### config.mk
export PLATFORM = asap7
export DESIGN_NAME = rv_ctrl_pipe
export DESIGN_NICKNAME = d
export VERILOG_FILES = /design/src/rtl/rv_ctrl_pkg.sv /design/src/rtl/rv_ctrl_decode.sv /design/src/rtl/rv_ctrl_pipe.sv
export SDC_FILE = /design/constraint.sdc
export NUM_CORES = 1
export LEC_CHECK = 0
export CAP_MARGIN = 20
export CORE_UTILIZATION = 30
export CORNER = TC
export CTS_CLUSTER_SIZE = 8
export DETAILED_ROUTE_END_ITERATION = 7
export DONT_BUFFER_PORTS = 1
export SYNTH_ARGS = -nofsm -noshare
export SYNTH_HDL_FRONTEND = slang
export SYNTH_HIERARCHICAL = 1
export SYNTH_MINIMUM_KEEP_SIZE = 0
export SYNTH_SLANG_ARGS = --single-unit
export TNS_END_PERCENT = 10
### constraint.sdc
# times in ps, capacitances in fF
create_clock -name clk -period 540 [get_ports clk]
set_clock_uncertainty 15 [all_clocks]
set_input_delay 108 -clock clk [delete_from_list [all_inputs] [get_ports clk]]
set_output_delay 108 -clock clk [all_outputs]
set_load 0.5 [all_outputs]
### src/rtl/rv_ctrl_pkg.sv
// rv_ctrl_pkg: shared constants and the decoded control bundle for the
// RV32I(M) pipelined control unit.
//   - opcode, ALU-op, immediate-select, write-back-select and store-width codes
//   - ctrl_t: everything the decoder produces and the ID/EX register holds
//   - alu_base(): funct3 -> ALU op for the OP / OP-IMM families
package rv_ctrl_pkg;

   localparam logic [6:0] OPC_R      = 7'b0110011;
   localparam logic [6:0] OPC_IMM    = 7'b0010011;
   localparam logic [6:0] OPC_LOAD   = 7'b0000011;
   localparam logic [6:0] OPC_STORE  = 7'b0100011;
   localparam logic [6:0] OPC_LUI    = 7'b0110111;
   localparam logic [6:0] OPC_AUIPC  = 7'b0010111;
   localparam logic [6:0] OPC_JAL    = 7'b1101111;
   localparam logic [6:0] OPC_JALR   = 7'b1100111;
   localparam logic [6:0] OPC_BRANCH = 7'b1100011;

   localparam logic [4:0] ALU_ADD   = 5'd0;
   localparam logic [4:0] ALU_SUB   = 5'd1;
   localparam logic [4:0] ALU_XOR   = 5'd2;
   localparam logic [4:0] ALU_OR    = 5'd3;
   localparam logic [4:0] ALU_AND   = 5'd4;
   localparam logic [4:0] ALU_SLL   = 5'd5;
   localparam logic [4:0] ALU_SRL   = 5'd6;
   localparam logic [4:0] ALU_SRA   = 5'd7;
   localparam logic [4:0] ALU_SLTU  = 5'd8;
   localparam logic [4:0] ALU_SLT   = 5'd9;
   localparam logic [4:0] ALU_PASSB = 5'd10;
   localparam logic [4:0] ALU_MUL   = 5'd16;  // MUL..REMU = 16 + funct3

   localparam logic [2:0] IMM_I = 3'd0;
   localparam logic [2:0] IMM_S = 3'd1;
   localparam logic [2:0] IMM_B = 3'd2;
   localparam logic [2:0] IMM_U = 3'd3;
   localparam logic [2:0] IMM_J = 3'd4;
   localparam logic [2:0] IMM_R = 3'd5;

   localparam logic [1:0] WB_MEM = 2'd0;
   localparam logic [1:0] WB_ALU = 2'd1;
   localparam logic [1:0] WB_PC4 = 2'd2;

   localparam logic [1:0] W_SW = 2'd0;
   localparam logic [1:0] W_SH = 2'd1;
   localparam logic [1:0] W_SB = 2'd2;

   typedef struct packed {
      logic [2:0] imm_sel;
      logic       reg_wen;
      logic       br_un;
      logic       a_sel;
      logic       b_sel;
      logic [4:0] alu_sel;
      logic       mem_rw;
      logic       mem_rd;
      logic [1:0] wb_sel;
      logic [2:0] r_sel;
      logic [1:0] w_sel;
      logic [4:0] rd;
      logic       illegal;
      logic       is_jal;   // resolved in EX
      logic       is_jalr;
      logic       is_br;
      logic [2:0] funct3;   // branch condition, only meaningful with is_br
   } ctrl_t;

   // SUB is chosen by the caller (R-type only); sra picks SRA over SRL.
   function automatic logic [4:0] alu_base(input logic [2:0] f3, input logic sra);
      logic [4:0] op;
      case (f3)
         3'b000:  op = ALU_ADD;
         3'b001:  op = ALU_SLL;
         3'b010:  op = ALU_SLT;
         3'b011:  op = ALU_SLTU;
         3'b100:  op = ALU_XOR;
         3'b101:  op = sra ? ALU_SRA : ALU_SRL;
         3'b110:  op = ALU_OR;
         default: op = ALU_AND;
      endcase
      return op;
   endfunction

endpackage

### src/rtl/rv_ctrl_decode.sv
// rv_ctrl_decode: purely combinational RV32I(M) instruction -> control bundle.
//   inst      in  32  instruction word
//   ctrl      out     decoded bundle (all zero except illegal for bad encodings)
//   rs1/rs2   out  5  source register fields for hazard detection
//   uses_rs2  out  1  instruction reads rs2 (R / STORE / BRANCH)
module rv_ctrl_decode
   import rv_ctrl_pkg::*;
#(
   parameter bit EN_MUL = 1'b0
) (
   input  logic [31:0] inst,
   output ctrl_t       ctrl,
   output logic [4:0]  rs1,
   output logic [4:0]  rs2,
   output logic        uses_rs2
);

   logic [6:0] opc;
   logic [2:0] f3;
   logic [6:0] f7;
   logic [4:0] rd;

   assign opc = inst[6:0];
   assign f3  = inst[14:12];
   assign f7  = inst[31:25];
   assign rd  = inst[11:7];
   assign rs1 = inst[19:15];
   assign rs2 = inst[24:20];
   assign uses_rs2 = (opc == OPC_R) || (opc == OPC_STORE) || (opc == OPC_BRANCH);

   // Opcodes are matched on all 7 bits, so inst[1:0] != 2'b11 lands in default.
   always_comb begin
      ctrl = '0;
      case (opc)
         OPC_R: begin
            ctrl.imm_sel = IMM_R;
            ctrl.reg_wen = 1'b1;
            ctrl.wb_sel  = WB_ALU;
            ctrl.rd      = rd;
            if (f7 == 7'b0000000)
               ctrl.alu_sel = alu_base(f3, 1'b0);
            else if (f7 == 7'b0100000 && f3 == 3'b000)
               ctrl.alu_sel = ALU_SUB;
            else if (f7 == 7'b0100000 && f3 == 3'b101)
               ctrl.alu_sel = ALU_SRA;
            else if (f7 == 7'b0000001 && EN_MUL)
               ctrl.alu_sel = ALU_MUL + {2'b00, f3};
            else
               ctrl.illegal = 1'b1;
         end
         OPC_IMM: begin
            ctrl.imm_sel = IMM_I;
            ctrl.b_sel   = 1'b1;
            ctrl.reg_wen = 1'b1;
            ctrl.wb_sel  = WB_ALU;
            ctrl.rd      = rd;
            // funct7 only qualifies the shifts; ADDI never becomes SUB.
            if (f3 == 3'b001)
               ctrl.illegal = (f7 != 7'b0000000);
            else if (f3 == 3'b101)
               ctrl.illegal = (f7 != 7'b0000000) && (f7 != 7'b0100000);
            ctrl.alu_sel = alu_base(f3, f3 == 3'b101 && f7 == 7'b0100000);
         end
         OPC_LOAD: begin
            ctrl.imm_sel = IMM_I;
            ctrl.b_sel   = 1'b1;
            ctrl.reg_wen = 1'b1;
            ctrl.mem_rd  = 1'b1;
            ctrl.wb_sel  = WB_MEM;
            ctrl.r_sel   = f3;
            ctrl.rd      = rd;
            ctrl.illegal = (f3 == 3'd3) || (f3 == 3'd6) || (f3 == 3'd7);
         end
         OPC_STORE: begin
            ctrl.imm_sel = IMM_S;
            ctrl.b_sel   = 1'b1;
            ctrl.mem_rw  = 1'b1;
            case (f3)
               3'd0:    ctrl.w_sel = W_SB;
               3'd1:    ctrl.w_sel = W_SH;
               3'd2:    ctrl.w_sel = W_SW;
               default: ctrl.illegal = 1'b1;
            endcase
         end
         OPC_LUI: begin
            ctrl.imm_sel = IMM_U;
            ctrl.b_sel   = 1'b1;
            ctrl.alu_sel = ALU_PASSB;
            ctrl.reg_wen = 1'b1;
            ctrl.wb_sel  = WB_ALU;
            ctrl.rd      = rd;
         end
         OPC_AUIPC: begin
            ctrl.imm_sel = IMM_U;
            ctrl.a_sel   = 1'b1;
            ctrl.b_sel   = 1'b1;
            ctrl.reg_wen = 1'b1;
            ctrl.wb_sel  = WB_ALU;
            ctrl.rd      = rd;
         end
         OPC_JAL: begin
            ctrl.imm_sel = IMM_J;
            ctrl.a_sel   = 1'b1;
            ctrl.reg_wen = 1'b1;
            ctrl.wb_sel  = WB_PC4;
            ctrl.rd      = rd;
            ctrl.is_jal  = 1'b1;
         end
         OPC_JALR: begin
            ctrl.imm_sel = IMM_I;
            ctrl.reg_wen = 1'b1;
            ctrl.wb_sel  = WB_PC4;
            ctrl.rd      = rd;
            ctrl.is_jalr = 1'b1;
         end
         OPC_BRANCH: begin
            ctrl.imm_sel = IMM_B;
            ctrl.a_sel   = 1'b1;
            ctrl.b_sel   = 1'b1;
            ctrl.br_un   = f3[2] & f3[1];  // BLTU / BGEU
            ctrl.is_br   = 1'b1;
            ctrl.funct3  = f3;
            ctrl.illegal = (f3[2:1] == 2'b01);
         end
         default: ctrl.illegal = 1'b1;
      endcase
      // An illegal instruction must have no architectural side effects.
      if (ctrl.illegal) begin
         ctrl         = '0;
         ctrl.illegal = 1'b1;
      end
      if (rd == 5'd0)
         ctrl.reg_wen = 1'b0;
   end

endmodule

### src/rtl/rv_ctrl_pipe.sv
// rv_ctrl_pipe: ID/EX control register with valid/ready handshake,
// load-use stall and EX-stage branch/jump resolution.
//   clk, rst          clock, asynchronous active-high reset
//   id_valid/id_ready ID-side handshake, id_inst is the instruction word
//   ex_valid/ex_ready EX-side handshake, ex_* the registered control bundle
//   br_eq, br_lt      EX comparator results for the bundle in EX
//   pc_sel            redirect fetch to the branch/jump target
//   flush             wrong-path ID instruction is dropped this cycle
module rv_ctrl_pipe
   import rv_ctrl_pkg::*;
#(
   parameter bit EN_MUL    = 1'b0,
   parameter bit EN_HAZARD = 1'b1
) (
   input  logic        clk,
   input  logic        rst,
   input  logic        id_valid,
   output logic        id_ready,
   input  logic [31:0] id_inst,
   input  logic        ex_ready,
   output logic        ex_valid,
   output logic [2:0]  ex_imm_sel,
   output logic        ex_reg_wen,
   output logic        ex_br_un,
   output logic        ex_a_sel,
   output logic        ex_b_sel,
   output logic [4:0]  ex_alu_sel,
   output logic        ex_mem_rw,
   output logic        ex_mem_rd,
   output logic [1:0]  ex_wb_sel,
   output logic [2:0]  ex_r_sel,
   output logic [1:0]  ex_w_sel,
   output logic [4:0]  ex_rd,
   output logic        ex_illegal,
   input  logic        br_eq,
   input  logic        br_lt,
   output logic        pc_sel,
   output logic        flush
);

   ctrl_t      dec, ex_d, ex_q;
   logic       ex_valid_d, ex_valid_q;
   logic [4:0] id_rs1, id_rs2;
   logic       id_uses_rs2, hazard, ex_fire, br_taken;

   rv_ctrl_decode #(.EN_MUL(EN_MUL)) u_dec (
      .inst     (id_inst),
      .ctrl     (dec),
      .rs1      (id_rs1),
      .rs2      (id_rs2),
      .uses_rs2 (id_uses_rs2)
   );

   always_comb begin
      hazard = EN_HAZARD && ex_valid_q && ex_q.mem_rd && (ex_q.rd != 5'd0) &&
               ((ex_q.rd == id_rs1) || (id_uses_rs2 && ex_q.rd == id_rs2));

      case (ex_q.funct3)
         3'b000:         br_taken = br_eq;
         3'b001:         br_taken = !br_eq;
         3'b100, 3'b110: br_taken = br_lt;
         3'b101, 3'b111: br_taken = !br_lt;
         default:        br_taken = 1'b0;
      endcase

      pc_sel  = ex_valid_q && (ex_q.is_jal || ex_q.is_jalr || (ex_q.is_br && br_taken));
      flush   = pc_sel && ex_ready;
      ex_fire = !ex_valid_q || ex_ready;
      // During a flush ID is "accepted" only so the wrong-path word is dropped.
      id_ready = flush || (ex_fire && !hazard);

      ex_valid_d = ex_valid_q;
      ex_d       = ex_q;
      if (flush) begin
         ex_valid_d = 1'b0;
         ex_d       = '0;
      end else if (ex_fire) begin
         if (id_valid && !hazard) begin
            ex_valid_d = 1'b1;
            ex_d       = dec;
         end else begin
            // Empty ID or load-use bubble.
            ex_valid_d = 1'b0;
            ex_d       = '0;
         end
      end
   end

   always_ff @(posedge clk or posedge rst) begin
      if (rst) begin
         ex_valid_q <= 1'b0;
         ex_q       <= '0;
      end else begin
         ex_valid_q <= ex_valid_d;
         ex_q       <= ex_d;
      end
   end

   assign ex_valid   = ex_valid_q;
   assign ex_imm_sel = ex_q.imm_sel;
   assign ex_reg_wen = ex_q.reg_wen;
   assign ex_br_un   = ex_q.br_un;
   assign ex_a_sel   = ex_q.a_sel;
   assign ex_b_sel   = ex_q.b_sel;
   assign ex_alu_sel = ex_q.alu_sel;
   assign ex_mem_rw  = ex_q.mem_rw;
   assign ex_mem_rd  = ex_q.mem_rd;
   assign ex_wb_sel  = ex_q.wb_sel;
   assign ex_r_sel   = ex_q.r_sel;
   assign ex_w_sel   = ex_q.w_sel;
   assign ex_rd      = ex_q.rd;
   assign ex_illegal = ex_q.illegal;

endmodule

### Word level (Yosys, flattened, before mapping)

Index checks and enable logic that the tools add are counted.

| storage, ports and cells | value |
|---|---|
| input port bits | 38 |
| register bits | 34 |
| output and inout bits | 31 |
| word-level logic and storage cells | 125 |

| operators by class | value |
|---|---|
| reduce and logical (&&, ||, !) cells | 42 |
| equal/unequal tests | 26 |
| muxes and demuxes | 38 |
| bitwise logic cells | 1 |

Operators by type and width:

| cell | number |
|---|---|
| two-way mux 33 bit | 4 |
| case mux 5 bit (7 select lines) | 1 |
| equality test 7 x 6 -> 1 bit (second input constant) | 4 |
| case mux 4 bit (7 select lines) | 1 |
| equality test 3 bit (second input constant) | 8 |
| equality test 7 bit (second input constant) | 3 |
| two-way mux 1 bit | 19 |
| case mux 3 bit (5 select lines) | 1 |
| case mux 5 bit (3 select lines) | 1 |
| equality test 7 x 5 -> 1 bit (second input constant) | 2 |
| logical AND 1 bit | 12 |
| equality test 5 bit | 2 |
| two-way mux 5 bit | 2 |
| logical OR 1 bit | 9 |
| two-way mux 3 bit | 3 |
| case mux 2 bit (2 select lines) | 2 |
| OR reduction 2 bit | 4 |
| OR reduction 4 bit | 2 |
| equality test 7 x 2 -> 1 bit (second input constant) | 1 |
| zero test 7 bit | 1 |
| inequality test 7 x 6 -> 1 bit (second input constant) | 1 |
| nonzero test 7 bit | 1 |
| OR reduction 7 bit | 1 |
| equality test 3 x 1 -> 1 bit (second input constant) | 2 |
| 14 further kinds | 20 |

### Depth between registers and ports, before layout

Gate-level depths: netlist of the first run.

| depth | value |
|---|---|
| depth after elaboration | 11 |
| gate-level depth with buffers | 10 |
| depth with buffers taken out | 8 |

### Modules after synthesis

The synthesis of the first run kept the hierarchy.

By module, submodules not included:

| module | area an instance (um^2) | cells each | seq. area each (um^2) | instances |
|---|---|---|---|---|
| rv_ctrl_pipe | 27.746 | 203 | 12.889 | 1 |
| rv_ctrl_decode | 11.591 | 119 | 0.000 | 1 |

### Least setup slack after synthesis of the first run

OpenSTA, ideal clock, no wires.

| timing path | value |
|---|---|
| path type | input -> output |
| start point | in id_inst[4] |
| end point | out id_ready |
| stages | 10 |
| arrival | 370.8 ps |
| buffers on the path | 2 |
| setup slack | 46.2 ps |
| required time | 417.0 ps |
| cells stage by stage | BUFx6f INVx2 AND2x2 AND3x1 OR2x2 NAND2x1 OA21x2 OR4x2 BUFx6f OA21x2 |

| between the ends | value |
|---|---|
| word-level cells in the longest chain between the ends | 9 |
| elaborated cells between the ends (all ways) | 11 |
| classes of those cells | 3 x eq/ne; 8 x reduce/logical |

RTL lines:

| element | line | text |
|---|---|---|
| start: declaration | rv_ctrl_pipe.sv:19 | `input logic [31:0] id_inst,` |
| equality test 7 x 6 -> 1 bit | rv_ctrl_decode.sv:29 | `assign uses_rs2 = (opc == OPC_R) \|\| (opc == OPC_STORE) \|\| (opc == OPC_BRANCH);` |
| logical OR 1 bit | rv_ctrl_decode.sv:29 |  |
| logical OR 1 bit (*) | rv_ctrl_decode.sv:29 |  |
| via id_uses_rs2 | rv_ctrl_pipe.sv:44 | `logic id_uses_rs2, hazard, ex_fire, br_taken;` |
| logical AND 1 bit (*) | rv_ctrl_pipe.sv:56 | `((ex_q.rd == id_rs1) \|\| (id_uses_rs2 && ex_q.rd == id_rs2));` |
| logical OR 1 bit (*) | rv_ctrl_pipe.sv:56 |  |
| logical AND 1 bit (*) | rv_ctrl_pipe.sv:55 | `hazard = EN_HAZARD && ex_valid_q && ex_q.mem_rd && (ex_q.rd != 5'd0) &&` |
| zero test 1 bit (*) | rv_ctrl_pipe.sv:70 | `id_ready = flush \|\| (ex_fire && !hazard);` |
| logical AND 1 bit (*) | rv_ctrl_pipe.sv:70 |  |
| logical OR 1 bit (*) | rv_ctrl_pipe.sv:70 |  |
| end: declaration | rv_ctrl_pipe.sv:18 | `output logic id_ready,` |

Mark *: on every way through the listed nets, which the timed path passes. The rest lies on a longest branch.

### Worst setup path in the final report of the first run

| timing path | value |
|---|---|
| start point | in id_inst[0] |
| end point | out id_ready |

The elaborated chain is that of the path after synthesis.

==> results.yml, run 1 <==
sta:
  hold_viol: 0
  worst-slew-pin-transition_ps: 191
  max-slew-margin-rel_pct: 40.2
  period_share_pct: 88.7
  final.setup.worst_slack_ps: 61.2
  final.setup.tns_ps: 0
  post-route-min-period_ps: 479
  rsz0062_at_grt: "false"
  max_freq_mhz: 2090
  drv_slew: 0
  setup_viol: 0
logic_synthesis:
  postSynthAreaPerCell_sq_um: 0.122
  synth_ff_type: "DFFASRHQNx1"
  synth_cells: 322
  synth.distinct_cells: 34
  ys_ff_latch: 34
  ys_top_cells_by_area: "DFFASRHQNx1, AND3x1, AO32x1"
  synthesis.area_sq_um: 39.3
  synthArstFlopShare_pct: 100
  yosysSeqAreaShare_pct: 32.8
  synth_area_leader_cell: "DFFASRHQNx1"
  synth_top_area_share_pct: 32.8
  ys_warn_count: 33
layout:
  fillers: 615
  antenna_cells: 0
  fin_nets: 349
  multi_input_area_sq_um: 20.0
  seq_area_sq_um: 12.9
  area_growth_pct: 1.82
  fin_area_sq_um: 40.1
  layout-drive-gt1-share_pct: 18.3
die:
  rows: 42
  dieWidth_um: 13.5
  core_area_sq_um: 129
  io_pins: 69
  initial_core_util_pct: 30.4
  fp.dieH_um: 13.5
  die_area_sq_um: 181
run_status:
  outcome: "complete, no violations"
cts:
  cts.sinks: 34
  numCtsBuffers: 5
  cts_hold_buffers: 0
  path_clk_slew_ps: 23
  cts_buffer_depth: 2
  cts_max_level: 2
  cts_resized: 0
  insertion_delay_ps: 56
  cts-root-buf: "BUFx4"
  cts_setup_buffers: 0
  cts_tree: "done"
pwr:
  p_leak_nw: 27.5
  ir_worst_vdd_v: 0.00100
  power_density_mw_per_mm2: 2860
setup_path:
  crit_type: "in2out"
  reg2reg_depth: 6
  r2r-end: "ex_wb_sel[1]"
  reg2reg_slack_ps: 201
  crit_fanout: 9
  timing.rr.start: "ex_rd[4]"
  critPathArrivalTime_ps: 356
  worstSetupEndpointType: "output port"
  startpoint_type: "primary input"
  crit_required_ps: 417
drt:
  vias_per_cell: 7.03
  drtAntennaViolNets: 0
  finalWirelength_um: 877
  drt_pre_antenna_iters: 4
  wl_per_cell_um: 2.21
  num_vias: 2783
  drt_iter0_drc: 109
  route.detailed.drc: 0
place:
  placed_area_sq_um: 39.2
  pre_cts_ws_ps: 65.8
  port_buffers: 0
  dpl.hpwl_um: 658
  gp_routability_congestion: 0.552
min_path:
  whs_endpoint: "ex_valid"
  holdCritStartpoint: "ex_ready"
  hp-class: "in2reg"
  whs_path_depth: 2
global_routing:
  grt_pass1_vias: 2482
  grt_max_degree: 35
  grtUsageTotal_pct: 5.89
  grt_pass1_wl_um: 1360
  grt_remaining_overflow: 0
run:
  drv_cap: 0
## through the flow
stage | std cells | utilization, % | power [mW] | hold slack, ps
CTS | 396 | 31.0 | 0.115 | 40.4
global route | 396 | 31.0 | 0.119 | 39.8
floorplan | 355 | - | 0.0667 | 51.5
finish | 396 | 31.0 | 0.114 | 42.1
global placement | 388 | 30.3 | 0.0620 | 54.1
detailed placement | 388 | 30.3 | 0.0621 | 53.8
## critical path, cell delays in order
cell	delay [ps]
AND2x4	21
AND3x1	28
AND3x1	48
OR2x2	35
NAND2x1	10
OA21x2	23
OR4x2	51
OA21x2	28
## metal layers
layer	vias to the layer above	wire length [um]	global-route usage, %
M5	0	17	1.07
M6	0	0	0
M4	29	97	2.13
M3	181	428	11.4
M2	1527	334	14.2
M7	-	0	0
M1	1046	-	-
## report_power, final
| part | switching [mW] | internal, mW | total [mW] |
|---|---|---|---|
| registers | 0.000453 | 0.0424 | 0.0429 |
| clock network | 0.0264 | 0.0274 | 0.0538 |
| logic | 0.0114 | 0.00635 | 0.0178 |
| total | 0.0383 | 0.0762 | 0.114 |
## flip-flops by register name, summed over array words and instances, names as in the netlist
register    flops
ex_rd           5
ex_mem_rw       1
ex_q            6
ex_wb_sel       2
ex_w_sel        2
ex_illegal      1
ex_b_sel        1
ex_reg_wen      1
ex_r_sel        3
ex_imm_sel      3
ex_valid        1
ex_a_sel        1
ex_alu_sel      5
ex_mem_rd       1
ex_br_un        1
## synth_stat cells, types with 3 or more instances
cell type / instances
AO32x1: 34
BUFx6f: 5
AO221x1: 4
AND3x1: 52
OR4x1: 4
XNOR2x1: 4
BUFx2: 47
NOR2x1: 3
NAND2x1: 10
AOI21x1: 3
OAI21x1: 3
AO21x1: 4
OR2x2: 5
DFFASRHQNx1: 34
AND2x2: 13
OR3x1: 6
OR5x1: 3
INVx1: 46
OA21x2: 12
XNOR2x2: 5
AND5x1: 6
## worst max-delay path by stage
stage | from | endpoint | slack [ps] | cells after the start
after global placement | id_inst[0] | id_ready | 70 | 8
after detailed placement | id_inst[0] | id_ready | 66 | 8
after CTS | id_inst[0] | id_ready | 65 | 8
after global routing | id_inst[0] | id_ready | 55 | 8
final | id_inst[0] | id_ready | 61 | 8
after floorplan | id_inst[4] | id_ready | 46 | 10
## layout by cell type (no fill, tap or decap), drive strengths merged, types with 9 or more instances in the layout
cell / n
AND3: 54
INV: 48
AO32: 34
DFFASRHQN: 34
TIEHI: 34
AND2: 14
OA21: 12
NAND2: 10
BUF: 10
XNOR2: 9
## area by class of cell
type / count / share of cell area, %
clock inverters: 1 / 0.255
clock buffers: 7 / 1.97
tie cells: 35 / 3.82
well taps: 84 / 6.12
inverters: 47 / 5.17
repair buffers: 3 / 0.655
multi-input cells: 185 / 49.8
flip-flops and latches: 34 / 32.2
## cell families after synthesis
| logic type | after synthesis | synth area share (%) |
|---|---|---|
| AND/OR/NAND/NOR | 111 | 27.6 |
| buffers and inverters | 101 | 16.3 |
| AO/OA/AOI/OAI | 63 | 18.5 |
| flip-flops | 34 | 32.8 |
| XOR/XNOR | 11 | 4.63 |
| other | 2 | 0.222 |
No activity file was read; power rests on OpenSTA's default activity.
==> run 2, diff against run 1 <==
--- a/config.mk
+++ b/config.mk
@@ -8,12 +8,11 @@
 export CAP_MARGIN = 20
 export CORE_UTILIZATION = 30
 export CORNER = TC
+export CTS_CLUSTER_DIAMETER = 25
 export CTS_CLUSTER_SIZE = 8
 export DETAILED_ROUTE_END_ITERATION = 7
 export DONT_BUFFER_PORTS = 1
 export SYNTH_ARGS = -nofsm -noshare
 export SYNTH_HDL_FRONTEND = slang
-export SYNTH_HIERARCHICAL = 1
-export SYNTH_MINIMUM_KEEP_SIZE = 0
 export SYNTH_SLANG_ARGS = --single-unit
 export TNS_END_PERCENT = 10
==> run 2 against run 1 <==
  * Global-route usage rose by 0.089 points
  * Critical path type is now reg2out
  * Final cell count fell by 8.8%
  * Final area fell by 6.7%
  * Setup slack improved by 66 ps
  * First-iteration DRC count fell by 3.7%
  * Critical endpoint unchanged
  * Flip-flop and latch count fell by 1
  * Via count fell by 7.2%
  * Highest routed layer unchanged
  * Sequential power fell by 4.9%
==> results.yml, run 2 <==
layout:
  fillers: 576
  layout_common_cells: "INVx1, DFFASRHQNx1, TIEHIx1"
  antenna_cells: 0
  seq_area_sq_um: 12.5
  layout-drive-gt1-share_pct: 22.6
  fin_nets: 322
  fin_area_sq_um: 37.4
  layout_commonest_cell: "INVx1"
  area_growth_pct: 5.47
  largest_reg_flops: 6
  multi_input_area_sq_um: 18.3
  top_register: "ex_q"
global_routing:
  grtUsageTotal_pct: 5.98
  grt_pass1_wl_um: 1250
  grt_pass1_vias: 2347
  grt_max_degree: 34
  grt_remaining_overflow: 0
cts:
  cts_resized: 0
  insertion_delay_ps: 54
  cts_max_level: 2
  numCtsBuffers: 5
  path_clk_slew_ps: 20
  cts_setup_buffers: 0
  cts_hold_buffers: 0
  cts_buffer_depth: 2
  cts.sinks: 33
  cts_tree: "done"
  cts-root-buf: "BUFx4"
logic_synthesis:
  synth_cells: 276
  ys_ff_latch: 33
  synth_ff_type: "DFFASRHQNx1"
  postSynthAreaPerCell_sq_um: 0.128
  netlist_top_cells_count: "INVx1, DFFASRHQNx1, BUFx2"
  ys_warn_count: 1
  ys_top_cells_by_area: "DFFASRHQNx1, BUFx2, INVx1"
  yosysSeqAreaShare_pct: 35.3
  synth_area_leader_cell: "DFFASRHQNx1"
  synth.most_common_cell: "INVx1"
  synth.distinct_cells: 40
  synthesis.area_sq_um: 35.4
  synthArstFlopShare_pct: 100
  synth_top_area_share_pct: 35.3
setup_path:
  crit_fanout: 4
  crit_required_ps: 417
  crit_type: "reg2out"
  reg2reg_depth: 6
  cp_num_cells: 5
  crit_family: "simple AND/OR/NAND/NOR gates"
  critPathArrivalTime_ps: 290
  critPathMaxStageDelay_ps: 74
  slowest_stage: "DFFASRHQNx1"
  worstSetupEndpointType: "output port"
  crit_chain: "XNOR2x2 > OR5x1 > NOR3x1 > NOR2x1 > AO21x1"
  startpoint_type: "flip-flop"
  crit_buf_inv: 0
place:
  dpl.hpwl_um: 657
  placed_area_sq_um: 36.7
  port_buffers: 0
  gp_routability_congestion: 0.550
  pre_cts_ws_ps: 150
drt:
  num_vias: 2584
  drt_iter0_drc: 105
  route.detailed.drc: 0
  finalWirelength_um: 823
  drtAntennaViolNets: 0
  vias_per_cell: 7.16
  drt_pre_antenna_iters: 4
  wl_per_cell_um: 2.28
die:
  rows: 39
  fp.dieH_um: 12.9
  initial_core_util_pct: 31.2
  dieWidth_um: 12.9
  io_pins: 69
  core_area_sq_um: 114
  die_area_sq_um: 166
sta:
  hold_viol: 0
  final.setup.worst_slack_ps: 127
  max-slew-margin-rel_pct: 53.0
  period_share_pct: 76.5
  max_freq_mhz: 2420
  worst-slew-pin-transition_ps: 150
  post-route-min-period_ps: 413
  final.setup.tns_ps: 0
  rsz0062_at_grt: "false"
  drv_slew: 0
  setup_viol: 0
  holdWs_ps: 41.9
min_path:
  whs_path_depth: 1
  hp-class: "reg2reg"
run:
  drv_cap: 0
pwr:
  p_leak_nw: 24.3
  ir_worst_vdd_v: 0.00108
  power_density_mw_per_mm2: 2870
run_status:
  outcome: "complete, no violations"
[run 2: power by group]
| part | leakage (nW) | internal (mW) | switching (mW) |
|---|---|---|---|
| registers | 4.70 | 0.0405 | 0.000313 |
| logic | 18.7 | 0.00663 | 0.0129 |
| clock network | 0.904 | 0.0245 | 0.0225 |
[run 2: per-layer routing]
metal / wire (um) / global-route usage [%] / vias to the layer above / part of all wire (%)
M7: 0 / 0 / - / 0
M2: 305 / 13.4 / 1416 / 37
M5: 41 / 1.92 / 0 / 5.0
M4: 107 / 3.43 / 43 / 13
M3: 368 / 10.9 / 187 / 45
M1: - / - / 938 / -
M6: 0 / 0 / 0 / 0
[run 2: path summary, 6_finish.rpt]
check	startpoint	endpoint	slack, ps
min in group asynchronous	rst	ex_r_sel[2]	56
worst max register to register	ex_valid	ex_rd[4]	168
worst min-delay path	ex_mem_rw	ex_mem_rw	42
worst max-delay path	ex_rd[3]	id_ready	127
worst min register to register	ex_mem_rw	ex_mem_rw	42
max in group asynchronous	rst	ex_wb_sel[0]	427
[run 2: cells by family after synthesis]
group / synth area share [%]
buf+inv: 12.9
simple gates: 26.0
compound gates: 20.5
other cells: 0.247
xor+xnor: 4.98
flops: 35.3
[run 2: per-stage QoR]
step / util [%] / std cells / power [mW]
finish: 32.9 / 361 / 0.107
CTS: 32.9 / 361 / 0.108
floorplan: - / 308 / 0.0619
global placement: 32.2 / 355 / 0.0614
detailed placement: 32.2 / 355 / 0.0614
global route: 32.9 / 361 / 0.112
[run 2: worst register-to-register path, stage by stage (launching register included)]
cell         delay, ps
DFFASRHQNx1         73
INVx1               52
AND3x1              40
AO31x2              33
OR4x1               52
NOR3x2              52
AO32x1              48
[run 2: cell type report]
cell class | count | area share (%)
Clock buffer | 6 | 1.91
Inverter | 45 | 5.46
Multi-Input combinational cell | 164 | 48.9
Sequential cell | 33 | 33.5
Tap cell | 78 | 6.08
Tie cell | 34 | 3.98
Timing Repair Buffer | 1 | 0.234
==> run 3, diff against run 2 <==
--- a/config.mk
+++ b/config.mk
@@ -5,6 +5,7 @@
 export SDC_FILE = /design/constraint.sdc
 export NUM_CORES = 1
 export LEC_CHECK = 0
+export ABC_AREA = 1
 export CAP_MARGIN = 20
 export CORE_UTILIZATION = 30
 export CORNER = TC
==> constraint.sdc (replaced) <==
# times in ps, capacitances in fF
create_clock -name clk -period 380 [get_ports clk]
set_clock_uncertainty 15 [all_clocks]
set_input_delay 76 -clock clk [delete_from_list [all_inputs] [get_ports clk]]
set_output_delay 76 -clock clk [all_outputs]
set_load 0.5 [all_outputs]
==> run 3 against run 2 <==
  * Non-clock buffer count is 4 higher
  * Synthesized area is 10% higher
  * Register-to-register slack worse by 100 ps
  * Largest power group unchanged
  * Highest routed layer unchanged
==> results.yml, run 3 <==
min_path:
  hp-class: "in2reg"
drt:
  finalWirelength_um: 784
  route.detailed.drc: 0
  drt_iter0_drc: 65
  drt_pre_antenna_iters: 2
  num_vias: 2532
  drtAntennaViolNets: 0
  wl_per_cell_um: 1.93
  vias_per_cell: 6.22
pwr:
  sequentialPowerShare_pct: 36.6
  ir_worst_vdd_v: 0.00108
  p_clk_share_pct: 41.9
  p_comb_share_pct: 21.5
  sw_frac_of_total_pct: 35.7
  p_int_uw: 102
  p_leak_nw: 28.4
  switchingPower_uw: 56.8
  power_uw: 159
  power_density_mw_per_mm2: 3770
logic_synthesis:
  ys_top_cells_by_area: "DFFASRHQNx1, OAI21x1, NAND2x1"
  synth.distinct_cells: 34
  netlist_top_cells_count: "INVx1, NAND2x1, OAI21x1"
  ys_warn_count: 1
  synth.most_common_cell: "INVx1"
  postSynthAreaPerCell_sq_um: 0.128
  yosysSeqAreaShare_pct: 32.0
  ys_ff_latch: 33
  synthesis.area_sq_um: 39.1
  synth_cells: 305
  synth_top_area_share_pct: 32.0
  synth_area_leader_cell: "DFFASRHQNx1"
  synth_ff_type: "DFFASRHQNx1"
  synthArstFlopShare_pct: 100
setup_path:
  crit_chain: "XOR2x2 > AND4x1 > NAND2x1 > AOI21x1 > OAI22x1"
  crit_type: "reg2out"
  critPathArrivalTime_ps: 274
  crit_required_ps: 289
  crit_buf_inv: 0
  crit_family: "flip-flops"
  crit_fanout: 4
  slowest_stage: "DFFASRHQNx1"
  critPathMaxStageDelay_ps: 75
  startpoint_type: "flip-flop"
  worstSetupEndpointType: "output port"
global_routing:
  grt_remaining_overflow: 0
  grt_max_degree: 34
  grtUsageTotal_pct: 5.45
  grt_pass1_wl_um: 1240
  grt_pass1_vias: 2372
place:
  dpl.hpwl_um: 662
  port_buffers: 0
  pre_cts_ws_ps: 40.1
  gp_routability_congestion: 0.511
layout:
  postLayoutCoreUtil_pct: 33.7
  antenna_cells: 0
  layout-drive-gt1-share_pct: 20.3
  fin_nets: 364
  largest_reg_flops: 6
  top_register: "ex_q"
  area_growth_pct: 8.13
  layout_common_cells: "INVx1, NAND2x1, OAI21x1"
  layout_commonest_cell: "INVx1"
die:
  initial_core_util_pct: 31.2
  rows: 41
  die_area_sq_um: 180
  io_pins: 69
  core_area_sq_um: 126
  dieWidth_um: 13.4
  fp.dieH_um: 13.4
cts:
  insertion_delay_ps: 54
  cts_buffer_depth: 2
  cts_setup_buffers: 0
  path_clk_slew_ps: 19
  cts-root-buf: "BUFx4"
  cts_max_level: 2
  numCtsBuffers: 5
  cts.sinks: 33
  cts_tree: "done"
run:
  drv_cap: 0
sta:
  max-slew-margin-rel_pct: 65.5
  hold_viol: 0
  period_share_pct: 96.2
  max_freq_mhz: 2740
  worst-slew-pin-transition_ps: 110
  drv_slew: 0
  final.setup.worst_slack_ps: 14.5
  post-route-min-period_ps: 365
  setup_viol: 0
  final.setup.tns_ps: 0
  rsz0062_at_grt: "false"
  holdWs_ps: 10.9
run_status:
  outcome: "complete, no violations"
[run 3: changes by cell type in the layout (fill, tap and decap cells not counted), moves of 8 or more]
cell / previous run / this run
AO32x1: 13 / 0
NAND2x1: 8 / 42
AND3x1: 16 / 6
NAND2x2: 0 / 8
XNOR2x2: 10 / 1
OR4x1: 13 / 0
AO22x2: 10 / 0
XOR2x2: 1 / 9
OAI21x1: 4 / 39
[run 3: cell families after synthesis]
logic type / after synthesis / synth area share [%]
AO/OA/AOI/OAI: 66 / 19.6
flip-flops: 33 / 32.0
other: 2 / 0.224
XOR/XNOR: 10 / 4.10
buffers and inverters: 80 / 11.3
AND/OR/NAND/NOR: 114 / 32.8
[run 3: path summary, 6_finish.rpt]
check                              from            to  slack (ps)  cells after the start
setup reg to reg               ex_rd[1]       ex_q[0]          67                      7
hold / removal              id_inst[13]      ex_br_un          11                      2
setup / recovery               ex_rd[1]      id_ready          15                      5
hold reg to reg            ex_wb_sel[1]  ex_wb_sel[1]          42                      1
min in group asynchronous           rst   ex_r_sel[2]          22                      2
max in group asynchronous           rst      ex_rd[0]         296                      2
[run 3: worst register-to-register path: stages, from the launching register on]
cell,delay (ps)
DFFASRHQNx1,75
XOR2x2,43
AND4x1,33
NAND2x1,12
AOI21x1,34
NOR3x2,40
NAND2x2,39
OAI21x1,15
[run 3: metal layers]
| metal | up-vias | routed length, um | track usage (%) |
|---|---|---|---|
| M1 | 950 | - | - |
| M2 | 1392 | 275 | 12.3 |
| M3 | 149 | 379 | 10.5 |
| M4 | 41 | 90 | 2.22 |
| M5 | 0 | 38 | 1.81 |
| M6 | 0 | 0 | 0 |
| M7 | - | 0 | 0 |
[run 3: final cells by class]
cell class | instances | area [sq um]
fillers | 611 | 83.2
clock buffers | 6 | 0.714
tie cells | 34 | 1.49
multi-input cells | 190 | 22.1
well taps | 82 | 2.39
repair buffers | 5 | 0.423
flip-flops and latches | 33 | 12.5
inverters | 57 | 2.68
[run 3: through the flow]
| stage | cells | cell area (sq um) |
|---|---|---|
| 3_3_place_gp | 400 | 41.5 |
| 4_1_cts | 407 | 42.3 |
| 6_report | 407 | 42.3 |
| 3_5_place_dp | 400 | 41.5 |
| 2_1_floorplan | 337 | 40.5 |
| 5_1_grt | 407 | 42.3 |
[run 3: power by group through the flow]
stage	clock, mW	sequential, mW	combinational [mW]
after floorplan	0	0.0599	0.0312
after detailed placement	0	0.0600	0.0342
after CTS	0.0676	0.0583	0.0345
final	0.0668	0.0583	0.0342
after global routing	0.0705	0.0582	0.0363
after global placement	0	0.0600	0.0341
[run 3: repair_timing]
action | CTS | global route
resized for setup | 0 | 0
endpoints found under the hold margin | 1 | 0
hold buffers | 1 | 0
setup endpoints to repair | 0 | 0
